<file path="src/rtl/random_scheduler.sv">
// random_scheduler: round-robin sharing of one serial LFSR between requesters, with a refresh gap so no two granted words share LFSR bits
module random_scheduler #(
  parameter int NUM_REQ = 4,
  parameter int REFRESH = 16
) (
  input  logic               clk,
  input  logic               rst,
  input  logic [15:0]        randIn,
  input  logic [NUM_REQ-1:0] req,
  output logic [NUM_REQ-1:0] grant,
  output logic [15:0]        randOut,
  output logic               busy
);
  localparam int PW = $clog2(NUM_REQ);
  logic [4:0]    fresh_cnt;
  logic [PW-1:0] ptr, win, nxt, idx;
  logic          fresh, go;
  assign fresh = fresh_cnt == 5'(REFRESH);
  assign go = fresh && |req;
  assign nxt = (win == PW'(NUM_REQ - 1)) ? '0 : win + 1'b1;
  // winner is the first set request searching from ptr and wrapping; descending scan lets the nearest one win
  always_comb begin
    win = ptr;
    idx = '0;
    for (int i = NUM_REQ - 1; i >= 0; i--) begin
      idx = PW'((int'(ptr) + i) % NUM_REQ);
      if (req[idx]) win = idx;
    end
  end
  // grant pulse and word capture on fresh edges; randIn is taken unregistered so the sampled bits stay disjoint
  always_ff @(posedge clk or negedge rst) begin
    if (!rst) begin
      grant     <= '0;
      randOut   <= '0;
      fresh_cnt <= '0;
      ptr       <= '0;
      busy      <= 1'b0;
    end else begin
      grant     <= go ? NUM_REQ'(1) << win : '0;
      randOut   <= go ? randIn : randOut;
      fresh_cnt <= go ? 5'd1 : fresh ? fresh_cnt : fresh_cnt + 5'd1;
      ptr       <= go ? nxt : ptr;
      busy      <= |req && !fresh;
    end
  end
endmodule

</file>
<file path="config.mk">
export PLATFORM = ihp-sg13g2
export DESIGN_NAME = random_scheduler
export DESIGN_NICKNAME = d
export VERILOG_FILES = /design/src/rtl/random_scheduler.sv
export SDC_FILE = /design/constraint.sdc
export NUM_CORES = 1
export LEC_CHECK = 0
export BUFFER_PORTS_ARGS = -buffer_cell sg13g2_buf_2
export CORE_MARGIN = 20
export CORE_UTILIZATION = 25
export CTS_BUF_LIST = sg13g2_buf_4 sg13g2_buf_8
export CTS_CLUSTER_DIAMETER = 40
export DETAILED_ROUTE_END_ITERATION = 8
export PLACE_DENSITY = 0.48
export SLEW_MARGIN = 30
export SYNTH_ARGS = -nofsm -noshare
export SYNTH_HDL_FRONTEND = slang
export SYNTH_SLANG_ARGS = --single-unit
export TNS_END_PERCENT = 30
</file>
<file path="constraint.sdc">
create_clock -name clk -period 1.2 [get_ports clk]
set_input_delay 0.3 -clock clk [delete_from_list [all_inputs] [get_ports clk]]
set_output_delay 0.3 -clock clk [all_outputs]
set_load 0.05 [all_outputs]
</file>
<file path="ihp-sg13g2_excerpts/config.mk">
# Excerpt of ihp-sg13g2/config.mk
# A value set with ?= is a default, which the design's own settings replace.
export DONT_USE_CELLS += \
sg13g2_lgcp_1 \
sg13g2_sighold \
sg13g2_slgcp_1 \
sg13g2_dfrbp_2
export IO_PLACER_V ?= Metal2
export IO_PLACER_H ?= Metal3
export CORE_MARGIN ?= 17.5
export PLACE_DENSITY ?= 0.65
export MIN_ROUTING_LAYER    ?= Metal2
export MAX_ROUTING_LAYER    ?= Metal5
</file>
<file path="ihp-sg13g2_excerpts/tech.lef">
# Excerpt of ihp-sg13g2/lef/sg13g2_tech.lef
LAYER Metal2
  TYPE ROUTING ;
  DIRECTION VERTICAL ;
  PITCH 0.48 ;
  WIDTH 0.20 ;
END Metal2
LAYER Metal3
  TYPE ROUTING ;
  DIRECTION HORIZONTAL ;
  PITCH 0.42 ;
  WIDTH 0.20 ;
END Metal3
LAYER Metal4
  TYPE ROUTING ;
  DIRECTION VERTICAL ;
  PITCH 0.48 ;
  WIDTH 0.20 ;
END Metal4
LAYER Metal5
  TYPE ROUTING ;
  DIRECTION HORIZONTAL ;
  PITCH 0.42 ;
  WIDTH 0.20 ;
END Metal5
# Excerpt of ihp-sg13g2/lef/sg13g2_stdcell.lef
SITE CoreSite
  CLASS CORE ;
  SIZE 0.48 BY 3.78 ;
END CoreSite
</file>
<file path="ihp-sg13g2_excerpts/setRC.tcl">
# Excerpt of ihp-sg13g2/setRC.tcl
# kohm/um and pF/um, for estimates until the routed wires are extracted.
set_layer_rc -layer Metal2 -resistance 2.53519E-03 -capacitance 1.69121E-04
set_layer_rc -layer Metal3 -resistance 1.54329E-03 -capacitance 1.82832E-04
set_layer_rc -layer Metal4 -resistance 6.31424E-04 -capacitance 1.66454E-04
set_layer_rc -layer Metal5 -resistance 6.84051E-04 -capacitance 8.57431E-05
set_wire_rc -signal -resistance 2.07259E-03 -capacitance 1.73072E-04
set_wire_rc -clock -resistance 2.48603E-03 -capacitance 1.44812E-04
</file>
<file path="ihp-sg13g2_excerpts/cells.lib">
/* Parts of the Liberty data used for synthesis and timing (excerpt, values as in the source).
   Cells: for some kinds of gate, the type with the most instances after synthesis of the first run.
   It also covers part of the worst setup path after layout of the first run. Delay tables are given
   for some arcs of that path, cut to the rows and columns near its slews and loads. Where several
   tables fit an arc's edges, the slowest sets its delay; tables that set no delay on this path are
   left out. The other tables are samples, cut to their first index points. Everything else is left
   out. */
/* ihp-sg13g2/lib/sg13g2_stdcell_typ_1p20V_25C.lib */
library (sg13g2_stdcell_typ_1p20V_25C) {
  delay_model : table_lookup;
  capacitive_load_unit (1,pf);
  leakage_power_unit : "1pW";
  time_unit : "1ns";
  voltage_unit : "1V";
  input_threshold_pct_fall : 50;
  input_threshold_pct_rise : 50;
  nom_temperature : 25;
  nom_voltage : 1.2;
  output_threshold_pct_fall : 50;
  output_threshold_pct_rise : 50;
  slew_lower_threshold_pct_fall : 20;
  slew_lower_threshold_pct_rise : 20;
  slew_upper_threshold_pct_fall : 80;
  slew_upper_threshold_pct_rise : 80;
  operating_conditions (sg13g2_stdcell_typ_1p20V_25C) {
    process : 1;
    temperature : 25;
    voltage : 1.2;
  }
  power_lut_template (POWER_7x7ds1) {
    variable_1 : input_transition_time;
    variable_2 : total_output_net_capacitance;
  }
  lu_table_template (TIMING_DELAY_7x7ds1) {
    variable_1 : input_net_transition;
    variable_2 : total_output_net_capacitance;
  }
  power_lut_template (passive_POWER_7x1ds1) {
    variable_1 : input_transition_time;
  }
  cell (sg13g2_a221oi_1) {
    area : 14.5152;
    pin (Y) {
      direction : "output";
      function : "!((A1*A2)+(B1*B2)+C1)";
      timing () {
        related_pin : "A2";
        timing_sense : negative_unate;
        timing_type : combinational;
        when : "(A1 * B1 * !B2 * !C1)";
        cell_rise (TIMING_DELAY_7x7ds1) {
          index_1 ("0.0186, 0.0966");
          index_2 ("0.001, 0.0234");
          values ( \
            "0.118621, 0.318279", \
            "0.148888, 0.349803" \
          );
        }
      }
    }
    pin (A1) {
      direction : "input";
      capacitance : 0.00296655;
      rise_capacitance : 0.00294125;
      fall_capacitance : 0.00299185;
    }
    pin (A2) {
      direction : "input";
      capacitance : 0.00300247;
      rise_capacitance : 0.00305076;
      fall_capacitance : 0.00295419;
    }
    pin (B1) {
      direction : "input";
      capacitance : 0.00292453;
      rise_capacitance : 0.00291621;
      fall_capacitance : 0.00293285;
    }
    pin (B2) {
      direction : "input";
      capacitance : 0.00302059;
      rise_capacitance : 0.00308525;
      fall_capacitance : 0.00295594;
    }
    pin (C1) {
      direction : "input";
      capacitance : 0.0028559;
      rise_capacitance : 0.00293337;
      fall_capacitance : 0.00277843;
    }
  }
  cell (sg13g2_dfrbpq_1) {
    area : 48.9888;
    cell_leakage_power : 510.516;
    pin (Q) {
      direction : "output";
      function : "IQ";
      timing () {
        related_pin : "CLK";
        timing_sense : non_unate;
        timing_type : rising_edge;
        cell_rise (TIMING_DELAY_7x7ds1) {
          index_1 ("0.0186, 0.0966, 0.174");
          index_2 ("0.001, 0.0234, 0.039");
          values ( \
            "0.156312, 0.221556, 0.264872", \
            "0.193883, 0.259702, 0.303134", \
            "0.219552, 0.28525, 0.328671" \
          );
        }
      }
    }
    pin (CLK) {
      direction : "input";
      capacitance : 0.00276968;
      rise_capacitance : 0.00296935;
      fall_capacitance : 0.00253673;
      internal_power () {
        rise_power (passive_POWER_7x1ds1) {
          index_1 ("0.0186, 0.0966");
          values ( \
            "0.0110468, 0.0106605" \
          );
        }
      }
    }
    pin (D) {
      direction : "input";
      capacitance : 0.00141962;
      rise_capacitance : 0.00140953;
      fall_capacitance : 0.00142972;
    }
    pin (RESET_B) {
      direction : "input";
      capacitance : 0.00508666;
      rise_capacitance : 0.00509659;
      fall_capacitance : 0.00507838;
    }
    ff (IQ,IQN) {
      clear : "RESET_B'";
      clocked_on : "CLK";
      next_state : "D";
    }
  }
  cell (sg13g2_mux2_1) {
    area : 18.144;
    cell_leakage_power : 246.339;
    pin (X) {
      direction : "output";
      function : "(!S*A0)+(S*A1)";
      internal_power () {
        related_pin : "S";
        rise_power (POWER_7x7ds1) {
          index_1 ("0.0186, 0.0966");
          index_2 ("0.001, 0.0234, 0.039");
          values ( \
            "0.00907677, 0.00945737, 0.00948487", \
            "0.00898543, 0.00934673, 0.00940513" \
          );
        }
      }
    }
    pin (A0) {
      direction : "input";
      capacitance : 0.00278055;
      rise_capacitance : 0.00282301;
      fall_capacitance : 0.00273808;
    }
    pin (A1) {
      direction : "input";
      capacitance : 0.00288461;
      rise_capacitance : 0.0029269;
      fall_capacitance : 0.00284232;
    }
    pin (S) {
      direction : "input";
      capacitance : 0.00505031;
      rise_capacitance : 0.00509659;
      fall_capacitance : 0.00500403;
    }
  }
  cell (sg13g2_nand2_1) {
    area : 7.2576;
    cell_leakage_power : 81.2456;
    pin (Y) {
      direction : "output";
      function : "!(A*B)";
    }
    pin (A) {
      direction : "input";
      capacitance : 0.00288593;
      rise_capacitance : 0.00292764;
      fall_capacitance : 0.00284422;
    }
    pin (B) {
      direction : "input";
      capacitance : 0.00297812;
      rise_capacitance : 0.00309603;
      fall_capacitance : 0.0028602;
    }
  }
  cell (sg13g2_nand3b_1) {
    area : 12.7008;
    pin (Y) {
      direction : "output";
      function : "!(!A_N*B*C)";
      timing () {
        related_pin : "C";
        timing_sense : negative_unate;
        timing_type : combinational;
        cell_fall (TIMING_DELAY_7x7ds1) {
          index_1 ("0.174, 0.3294, 0.6408");
          index_2 ("0.001, 0.0234");
          values ( \
            "0.10193, 0.253028", \
            "0.125252, 0.297875", \
            "0.156048, 0.372453" \
          );
        }
      }
    }
    pin (A_N) {
      direction : "input";
      capacitance : 0.00222256;
      rise_capacitance : 0.00225252;
      fall_capacitance : 0.00219259;
    }
    pin (B) {
      direction : "input";
      capacitance : 0.00297309;
      rise_capacitance : 0.00307879;
      fall_capacitance : 0.00286738;
    }
    pin (C) {
      direction : "input";
      capacitance : 0.00298984;
      rise_capacitance : 0.00311115;
      fall_capacitance : 0.00286853;
    }
  }
  cell (sg13g2_o21ai_1) {
    area : 9.072;
    pin (Y) {
      direction : "output";
      function : "!((A1+A2)*B1)";
      timing () {
        related_pin : "B1";
        timing_sense : negative_unate;
        timing_type : combinational;
        when : "(!A1 * A2)";
        cell_fall (TIMING_DELAY_7x7ds1) {
          index_1 ("0.0186, 0.0966");
          index_2 ("0.001, 0.0234");
          values ( \
            "0.0305325, 0.125421", \
            "0.0513187, 0.164905" \
          );
        }
      }
    }
    pin (A1) {
      direction : "input";
      capacitance : 0.00337155;
      rise_capacitance : 0.00346418;
      fall_capacitance : 0.00327892;
    }
    pin (A2) {
      direction : "input";
      capacitance : 0.0033406;
      rise_capacitance : 0.00352754;
      fall_capacitance : 0.00315366;
    }
    pin (B1) {
      direction : "input";
      capacitance : 0.00320963;
      rise_capacitance : 0.00329962;
      fall_capacitance : 0.00311964;
    }
  }
}
</file>
; Yosys cells after proc, flatten, opt, wreduce, memory -nomap -nowiden
; Index checks and enable logic that the tools add are counted.
[totals]
wordCells = 38
in_bits = 22
out_inout_bits = 21
regBits = 28
[classes]
n_mux = 16
eq_ne = 3
n_addsub = 5
n_reduce_logical = 4
magnitude_cmp = 4
n_shift = 1
[ops]
columns = operator, count
row1 = "2-bit by 3-bit < comparator with 1-bit output, second input constant", 4
row2 = 2-bit two-way mux, 5
row3 = 5-bit two-way mux, 2
row4 = 1-bit binary-select mux with 2-bit select, 4
row5 = "5-bit by 1-bit adder with 5-bit output, second input constant", 1
row6 = "5-bit == test, second input constant", 1
row7 = "2-bit by 1-bit adder with 2-bit output, second input constant", 2
row8 = "2-bit adder, second input constant", 2
row9 = 1-bit two-way mux, 4
row10 = 4-bit two-way mux, 1
row11 = 4-bit OR reduction, 1
row12 = "1-bit by 2-bit left shift with 4-bit output, first input constant", 1
row13 = "2-bit == test, second input constant", 1
row14 = 1-bit logical AND, 2
row15 = "2-bit by 1-bit inequality test with 1-bit output, second input constant", 1
row16 = 1-bit zero test, 1

; Longest topological paths before layout
; Gate-level depths: netlist of the first run.
[depth]
ltp_word = 9
ltp_mapped = 6
ltp_nobuf = 5

; Least setup slack after synthesis of the first run
; Ideal clock, no wire load.
[synth_timing]
path_kind = input port to flip-flop
startpoint = in req[1]
endpoint = reg randOut[0]
t_arrival_ps = 929
required_time_ps = 1077
path_slack_ps = 147
stages = 5
setup_time_ps = 123
path_buffers = 1
cell_sequence = or2_1 nor3_2 nand2b_2 buf_4 mux2_1
[synth_between]
elab_chain_len = 2
[synth_lines]
columns = item, line
row1 = from (decl), 9  ; input logic [NUM_REQ-1:0] req,
row2 = 4-bit OR reduction, 19  ; assign go = fresh && |req;
row3 = 1-bit logical AND, 19
row4 = to (signal assigned), 40  ; randOut <= go ? randIn : randOut;
row5 = to (decl), 11  ; output logic [15:0] randOut,
; No other way between the ends.
; A chain may end at the register's enable or synchronous reset.

; Worst setup path after layout of the first run
[layout_timing]
startpoint = reg ptr[0]
endpoint = reg grant[3]
[layout_between]
elab_chain_len = 9
elab_cells_between_ends = 17
classes_between = add/sub: 3 / shift: 1 / mux: 13
[layout_lines]
columns = item, line
row1 = from (decl), 16  ; logic [PW-1:0] ptr, win, nxt, idx;
row2 = from (signal assigned), 42  ; ptr <= go ? nxt : ptr;
row3 = 2-bit adder, 26  ; idx = PW'((int'(ptr) + i) % NUM_REQ);
row4 = 1-bit binary-select mux with 2-bit select, 27  ; if (req[idx]) win = idx;
row5 = 1-bit two-way mux (not written as such), 27
row6 = 2-bit two-way mux (3 in a row), 27
row7 = 2-bit two-way mux (*), 27
row8 = 1-bit by 2-bit left shift with 4-bit output (*), 39  ; grant <= go ? NUM_REQ'(1) << win : '0;
row9 = 4-bit two-way mux (*), 39
row10 = to (signal assigned), 39
row11 = to (decl), 10  ; output logic [NUM_REQ-1:0] grant,
; Every way passes the cells marked *; elsewhere a longest branch is shown, timed or not. The select of a mux whose other input is x is not followed.

; Use of the excerpt's cells after synthesis of the first run
[synth_cell_usage]
columns = lib_cell, count, area_um2
row1 = dfrbpq_1, 28, 1371.7
row2 = mux2_1, 18, 326.6
row3 = nand2_1, 6, 43.5
row4 = o21ai_1, 3, 27.2
row5 = a221oi_1, 1, 14.5
row6 = nand3b_1, 1, 12.7
row7 = types not in the excerpt (17), 35, 377.4
row8 = all cells, 92, 2173.6

; Worst setup path after layout of the first run, arc by arc
; Extracted parasitics: loads include the wires, and delays are computed at the effective capacitance, not at the whole load.
[layout_launch]
path_kind = flip-flop to flip-flop
launch_clock_arrival_ns = 0.1928
[layout_arcs]
columns = lib_cell, arc, edge_in_out, wire_delay_in_ns, in_slew_ns, output_load_pF, cell_delay_ns, out_arrival_ns
row1 = dfrbpq_1, CLK -> Q, rise -> rise, 0.0000, 0.0498, 0.0238, 0.2376, 0.4304
row2 = nand2b_1, A_N -> Y, rise -> rise, 0.0004, 0.1026, 0.0085, 0.1092, 0.5400
row3 = o21ai_1, B1 -> Y, rise -> fall, 0.0001, 0.0509, 0.0046, 0.0554, 0.5955
row4 = a221oi_1, A2 -> Y, fall -> rise, 0.0000, 0.0501, 0.0152, 0.2576, 0.8531
row5 = nand3b_1, C -> Y, rise -> fall, 0.0002, 0.2472, 0.0092, 0.1721, 1.0254
row6 = nor2b_1, A -> Y, fall -> rise, 0.0001, 0.1156, 0.0034, 0.0777, 1.1031
[layout_path_end]
t_arrival_ns = 1.1032
required_time_ns = 1.2658
path_slack_ns = 0.1626

==> implementation parameters, run 1 <==
Parameter                              Value

Setup path
  Crit path DAT ... 1100 ps
  Critical path startpoint category ... flop
  Worst Setup End Kind ... flop
  Largest stage delay, worst path ... 260 ps
  Highest-delay cell along the critical path ... a221oi_1
  Cell breakdown of the critical path ... nand2b_1 > o21ai_1 > a221oi_1 > nand3b_1 > nor2b_1
  Category of the most critical setup path ... reg -> reg
  Req. time, crit path ... 1270 ps
  Worst-path maximum fanout ... 5

Pwr
  Power density normalized to cell area ... 1240 nW/um^2
  Static leakage ... 349 nW
  Gate power share ... 32.7%
  Net switching power figure ... 1.00 mW
  Sequential group share of total power ... 57.2%
  Peak supply drop ... 4.43 mV
  Switching portion of total power ... 30.0%
  Post-layout power ... 3.33 mW
  Internal power component ... 2.33 mW
  Part of the power in the clock network ... 10.2%

Global route
  Pin count of the biggest net entering global routing ... 9
  Metal4 usage in global routing ... 0%
  Overall overflow remaining after global route ... 0
  Busiest layer in global routing ... Metal2
  Total global-route track usage ... 3.22%
  First-pass GRT wire length ... 6.06 mm
  Metal2 Track Usage GR ... 8.53%
  Vias in the first global route ... 900
  Antenna violations before repair ... 0
  Metal3 track demand over resource in global routing ... 4.81%

Timing
  Setup TNS ... 0 ps
  Number of max-slew violations in the final report ... 0
  Unrepaired setup endpoints after global routing ... false
  Pins over their fanout limit ... 0
  Final number of hold-violating endpoints ... 0
  Final setup violation count ... 0
  Maximum frequency from static timing analysis ... 0.964 GHz
  Worst-case clock skew ... 4.97 ps
  Final period util ... 86.4%
  Worst relative slew slack ... 90.1%
  Measured slew at the worst slew-check pin ... 247 ps
  Clock period minus worst slack ... 1040 ps

Clock tree
  Clock root cell ... buf_4
  Number of gates resized after cts ... 0
  Maximum clock path buffer count ... 2
  Sinks on Clock Net ... 28
  Clock slew at the register clock pins of the worst setup and hold paths ... 50 ps
  Number of levels the H-tree was split into ... 2
  Number of buffers inserted by hold repair at cts ... 0
  Number of buffers inserted during clock tree synthesis ... 5
  Clock tree from TritonCTS ... built
  Clock insertion delay at the later pin of the skew report ... 190 ps
  Post-CTS setup buffer count ... 0

Yosys
  Post-synth top area cell ... dfrbpq_1
  Most used flip-flop cell after synthesis ... dfrbpq_1
  Share of Yosys cell area claimed by the top area cell type ... 63.1%
  Cell area after technology mapping ... 2170 sq um
  Net count after synthesis ... 114
  Mapped Avg Cell Area ... 23.6 sq um
  Total number of yosys warnings ... 1
  Leading post-synthesis cells by cell area ... dfrbpq_1 (63%), mux2_1 (15%), nand2_1 (2.0%)
  Yosys reg bits ... 28
  Share of synthesized area occupied by flip-flops and latches ... 63.1%
  Synth unique cells ... 23
  Gate Count Post-Synth ... 92

Routing
  Remaining routing DRC violations ... 0
  First DRT Iteration DRCs ... 58
  Drt pass-1 iters ... 4
  Vias ... 827
  Wire length on Metal2 ... 2.37 mm
  Routed wire length on Metal3 ... 1.70 mm
  Wire length on Metal4 ... 32 microns
  Mean routed wirelength per cell ... 28.3 microns
  DR vias/cell ... 5.70
  Final Routed Wirelength ... 4.10 mm
  Antenna-violating nets left ... 0

Final layout
  Final #Nets ... 169
  Antenna Cells ... 0
  Fin cells ... 145
  Layout overhead on the synthesized area ... 23.4%
  Fillers ... 535
  Most common cell after layout, fill and taps aside ... buf_2
  Commonest non-fill, non-tap cells in the layout ... buf_2 (43), dfrbpq_1 (28), mux2_1 (18)
  Design area ... 2680 sq um
  Share of final-layout standard cells stronger than drive strength 1 ... 36.6%

Floorplan
  Cell row count ... 23
  Core region area ... 8050 sq um
  Die height ... 133 microns
  Initial core utilization ... 27.0%
  I/O pin total ... 43
  Die Wd ... 133 microns
  Total Die Area ... 17800 sq um
  Tap Cells ... 0

Place
  Total instance count after detailed placement ... 140
  Final HPWL DP ... 3.35 mm
  Final RePlAce weighted congestion ... 0.504
  Post-detailed-placement cell area ... 2610 sq um
  Buffers on Ports ... 42

Outcome
  Result of the run ... completed

Run
  Max Cap Viol ... 0

Min path
  Class of the most critical hold timing path ... in -> reg
[final cells by class]
cell class / count / area [sq um] / share of cell area (%)
Sequential cell: 28 / 1370 / 51.2
Multi-Input combinational cell: 59 / 748 / 27.9
Timing Repair Buffer: 50 / 474 / 17.7
Clock buffer: 5 / 72.6 / 2.71
Inverter: 3 / 16.3 / 0.609
[worst max-delay path: cells and delay by family (launching register included)]
kind             cells  cell delay (ps)
AND/OR/NAND/NOR      3              360
AO/OA/AOI/OAI        2              320
flip-flops           1              240
[metrics by stage]
step	hold WS, ps	setup slack, ps	utilization [%]
finish	294	163	33.3
global placement	303	80.9	32.4
CTS	286	145	33.3
floorplan	289	147	-
detailed placement	309	40.9	32.4
global route	277	51.8	33.3
[worst paths after layout]
check | from | end | slack, ps | cells after the start
setup reg to reg | ptr[0] | grant[3] | 160 | 5
hold / removal | randIn[1] | randOut[1] | 290 | 2
hold reg to reg | randOut[4] | randOut[4] | 320 | 1
max in group asynchronous | rst | randOut[14] | 580 | 2
setup / recovery | ptr[0] | grant[3] | 160 | 5
min in group asynchronous | rst | grant[1] | 340 | 1
[cell usage after synthesis (2+ instances only)]
| library cell | count |
|---|---|
| nand2b_1 | 3 |
| a21oi_1 | 3 |
| nor2_1 | 4 |
| or2_1 | 4 |
| nand3_1 | 2 |
| o21ai_1 | 3 |
| dfrbpq_1 | 28 |
| mux2_1 | 18 |
| nand2_1 | 6 |
| xnor2_1 | 3 |
| nor2b_1 | 4 |
| inv_1 | 3 |
[power groups by stage]
| stage | Sequential, mW | Combinational (mW) | Clock [mW] |
|---|---|---|---|
| finish | 1.91 | 1.09 | 0.340 |
| global route | 1.94 | 1.15 | 0.384 |
| CTS | 1.91 | 1.11 | 0.354 |
| detailed placement | 1.93 | 1.11 | 0 |
| global placement | 1.92 | 1.10 | 0 |
| floorplan | 2.34 | 0.340 | 0 |
[cell families after synthesis]
logic type	share of synthesized area, %
flip-flops	63.1
AND/OR/NAND/NOR	12.4
multiplexers	15.0
AO/OA/AOI/OAI	4.26
buffers and inverters	2.50
XOR/XNOR	2.67
[flip-flops by register name, indices dropped and copies added, names as in the netlist]
register	cells
grant	4
randOut	16
busy	1
fresh_cnt	5
ptr	2
[routing by layer]
layer | vias up | share of wire (%)
Metal4 | 0 | 0.78
Metal3 | 8 | 41
Metal1 | 446 | -
Metal2 | 373 | 58
Metal5 | - | 0
No activity file was read; power rests on OpenSTA's default activity.
==> inputs of run 2 (changes only) <==
--- a/config.mk
+++ b/config.mk
@@ -5,13 +5,12 @@
 export SDC_FILE = /design/constraint.sdc
 export NUM_CORES = 1
 export LEC_CHECK = 0
-export BUFFER_PORTS_ARGS = -buffer_cell sg13g2_buf_2
-export CORE_MARGIN = 20
 export CORE_UTILIZATION = 25
 export CTS_BUF_LIST = sg13g2_buf_4 sg13g2_buf_8
 export CTS_CLUSTER_DIAMETER = 40
 export DETAILED_ROUTE_END_ITERATION = 8
-export PLACE_DENSITY = 0.48
+export DONT_BUFFER_PORTS = 1
+export PLACE_DENSITY = 0.42
 export SLEW_MARGIN = 30
 export SYNTH_ARGS = -nofsm -noshare
 export SYNTH_HDL_FRONTEND = slang
==> run 2 against run 1 <==
  * Maximum frequency rose by 1.8%
  * Sequential power increased by 25%
  * Sequential share of layout area is 8.5 points higher
  * Clock-buffer cell count is the same
  * Global-route usage decreased by 0.11 points
  * Final area shrank 14%
  * Largest cell class unchanged
==> implementation parameters, run 2 (synthesis results as in run 1) <==
Parameter                              Value

Timing
  Hold WS ... 202 ps (-91.2 ps)
  Slack of the critical path ... 181 ps (+18.5 ps)
  Unrepaired setup endpoints after global routing ... false
  Measured slew at the worst slew-check pin ... 247 ps (-0.593 ps)
  Worst relative slew slack ... 90.2% (about the same)
  Clock period minus worst slack ... 1020 ps (-18.5 ps)
  Setup TNS ... 0 ps (unchanged)
  Final setup violation count ... 0 (unchanged)
  Final number of hold-violating endpoints ... 0 (unchanged)
  Pins over their fanout limit ... 0 (unchanged)
  Number of max-slew violations in the final report ... 0 (unchanged)
  Worst-case clock skew ... 1.74 ps (-3.23 ps)
  Maximum frequency from static timing analysis ... 0.981 GHz (+1.8%)
  Final period util ... 84.9% (-1.5 points)

Setup path
  Largest stage delay, worst path ... 230 ps (-30 ps)
  Critical path startpoint category ... flop
  Req. time, crit path ... 1270 ps (about the same)
  Crit path DAT ... 1090 ps (about the same)
  Crit-path leading delay family ... compound AO/OA/AOI/OAI gates
  Cell breakdown of the critical path ... nand2_1 > a21o_1 > a221oi_1 > nand3b_1 > nor2_1
  Worst-path maximum fanout ... 5 (unchanged)
  Highest-delay cell along the critical path ... dfrbpq_1
  Worst Setup End Kind ... flop
  Number of buffers and inverters on the critical path ... 0 (unchanged)
  Category of the most critical setup path ... reg -> reg

Pwr
  Peak supply drop ... 2.42 mV (-45%)
  Static leakage ... 393 nW (+13%)
  Post-layout power ... 3.11 mW (-6.6%)
  Power density normalized to cell area ... 1350 nW/um^2 (+9.0%)

Routing
  Mean routed wirelength per cell ... 34.5 microns (+22%)
  Routed wire length on Metal3 ... 1.67 mm (-1.8%)
  Antenna-violating nets left ... 0 (unchanged)
  DR vias/cell ... 6.56 (+15%)
  First DRT Iteration DRCs ... 61 (+5.2%)
  Wire length on Metal4 ... 26 microns (-19%)
  Remaining routing DRC violations ... 0 (unchanged)
  Drt pass-1 iters ... 4 (unchanged)
  Vias ... 676 (-18%)
  Wire length on Metal2 ... 1.86 mm (-22%)
  Final Routed Wirelength ... 3.55 mm (-13%)

Final layout
  Most common cell after layout, fill and taps aside ... dfrbpq_1
  Max reg flops ... 16 (unchanged)
  Share of final-layout standard cells stronger than drive strength 1 ... 11.7% (-25 points)
  Antenna Cells ... 0 (unchanged)
  Design area ... 2300 sq um (-14%)
  Final core utilization ... 27.4% (-5.9 points)
  Final #Nets ... 127 (-25%)
  Fin cells ... 103 (-29%)
  Registers with the highest flip-flop counts ... randOut (16), fresh_cnt (5), grant (4)
  Commonest non-fill, non-tap cells in the layout ... dfrbpq_1 (28), mux2_1 (18), buf_4 (7)
  Layout overhead on the synthesized area ... 5.76%
  Top register by number of flip-flops ... randOut

Clock tree
  Clock root cell ... buf_4
  Number of gates resized after cts ... 0 (unchanged)
  Sinks on Clock Net ... 28 (unchanged)
  Clock tree from TritonCTS ... built
  Number of buffers inserted during clock tree synthesis ... 5 (unchanged)
  Maximum clock path buffer count ... 2 (unchanged)
  Number of levels the H-tree was split into ... 2 (unchanged)
  Clock slew at the register clock pins of the worst setup and hold paths ... 50 ps (about the same)
  Clock insertion delay at the later pin of the skew report ... 200 ps (about the same)

Min path
  Class of the most critical hold timing path ... in -> async

Outcome
  Result of the run ... completed

Floorplan
  Cell row count ... 24 (+4.3%)
  Tap Cells ... 0 (unchanged)
  Die Wd ... 128 microns (-3.8%)
  Initial core utilization ... 25.9% (-1.1 points)
  Core region area ... 8400 sq um (+4.3%)
  Die height ... 128 microns (-3.8%)
  I/O pin total ... 43 (unchanged)
  Total Die Area ... 16400 sq um (-7.4%)

Global route
  Antenna violations before repair ... 0 (unchanged)
  Total global-route track usage ... 3.10% (-0.11 points)
  First-pass GRT wire length ... 5.31 mm (-12%)
  Pin count of the biggest net entering global routing ... 29 (+20)
  Overall overflow remaining after global route ... 0 (unchanged)
  Vias in the first global route ... 740 (-18%)

Place
  Final RePlAce weighted congestion ... 0.475 (-5.9%)
  Post-detailed-placement cell area ... 2200 sq um (-16%)
  Total instance count after detailed placement ... 96 (-31%)
  Buffers on Ports ... 0 (-100%)
  DP Worst Slack ... 73.8 ps (+32.9 ps)
  Final HPWL DP ... 2.74 mm (-18%)

Run
  Max Cap Viol ... 0 (unchanged)
-- run 2: changes by cell type in the layout (fill, tap and decap cells not counted) --
cell   delta
buf_1     -1
buf_2    -42
buf_4     +2
buf_8     -1
-- run 2: layout make-up --
class,count,area [sq um]
fillers,555,6110
flip-flops and latches,28,1370
inverters,3,16.3
repair buffers,8,90.7
multi-input cells,59,748
clock buffers,5,72.6
-- run 2: worst register-to-register path: stages (launching register included) --
cell	delay [ps]
dfrbpq_1	230
nand2_1	70
a21o_1	120
a221oi_1	230
nand3b_1	170
nor2_1	70
-- run 2: path summary, 6_finish.rpt --
path / start / endpoint / slack, ps / depth (start not counted)
min in group clk: randIn[15] / randOut[15] / 230 / 1
max in group asynchronous: rst / ptr[0] / 970 / 0
max: ptr[1] / grant[1] / 180 / 5
min: rst / fresh_cnt[1] / 200 / 0
max reg2reg: ptr[1] / grant[1] / 180 / 5
min reg2reg: fresh_cnt[3] / fresh_cnt[3] / 330 / 1
-- run 2: layer usage --
metal	up-vias	part of all wire, %	track usage, %
Metal2	309	52	7.68
Metal3	5	47	5.00
Metal4	0	0.73	0.0292
Metal5	-	0	0
Metal1	362	-	-
-- run 2: repair_timing --
action | in CTS | in global routing
setup buffers | 0 | 2
hold buffers | 0 | 0
endpoints found under the setup margin | 0 | 1
endpoints found under the hold margin | 0 | 0
-- run 2: report_power, final --
group	switching, mW	total, mW	internal [mW]
registers	0.629	2.38	1.75
logic	0.125	0.393	0.268
clock network	0.185	0.339	0.154
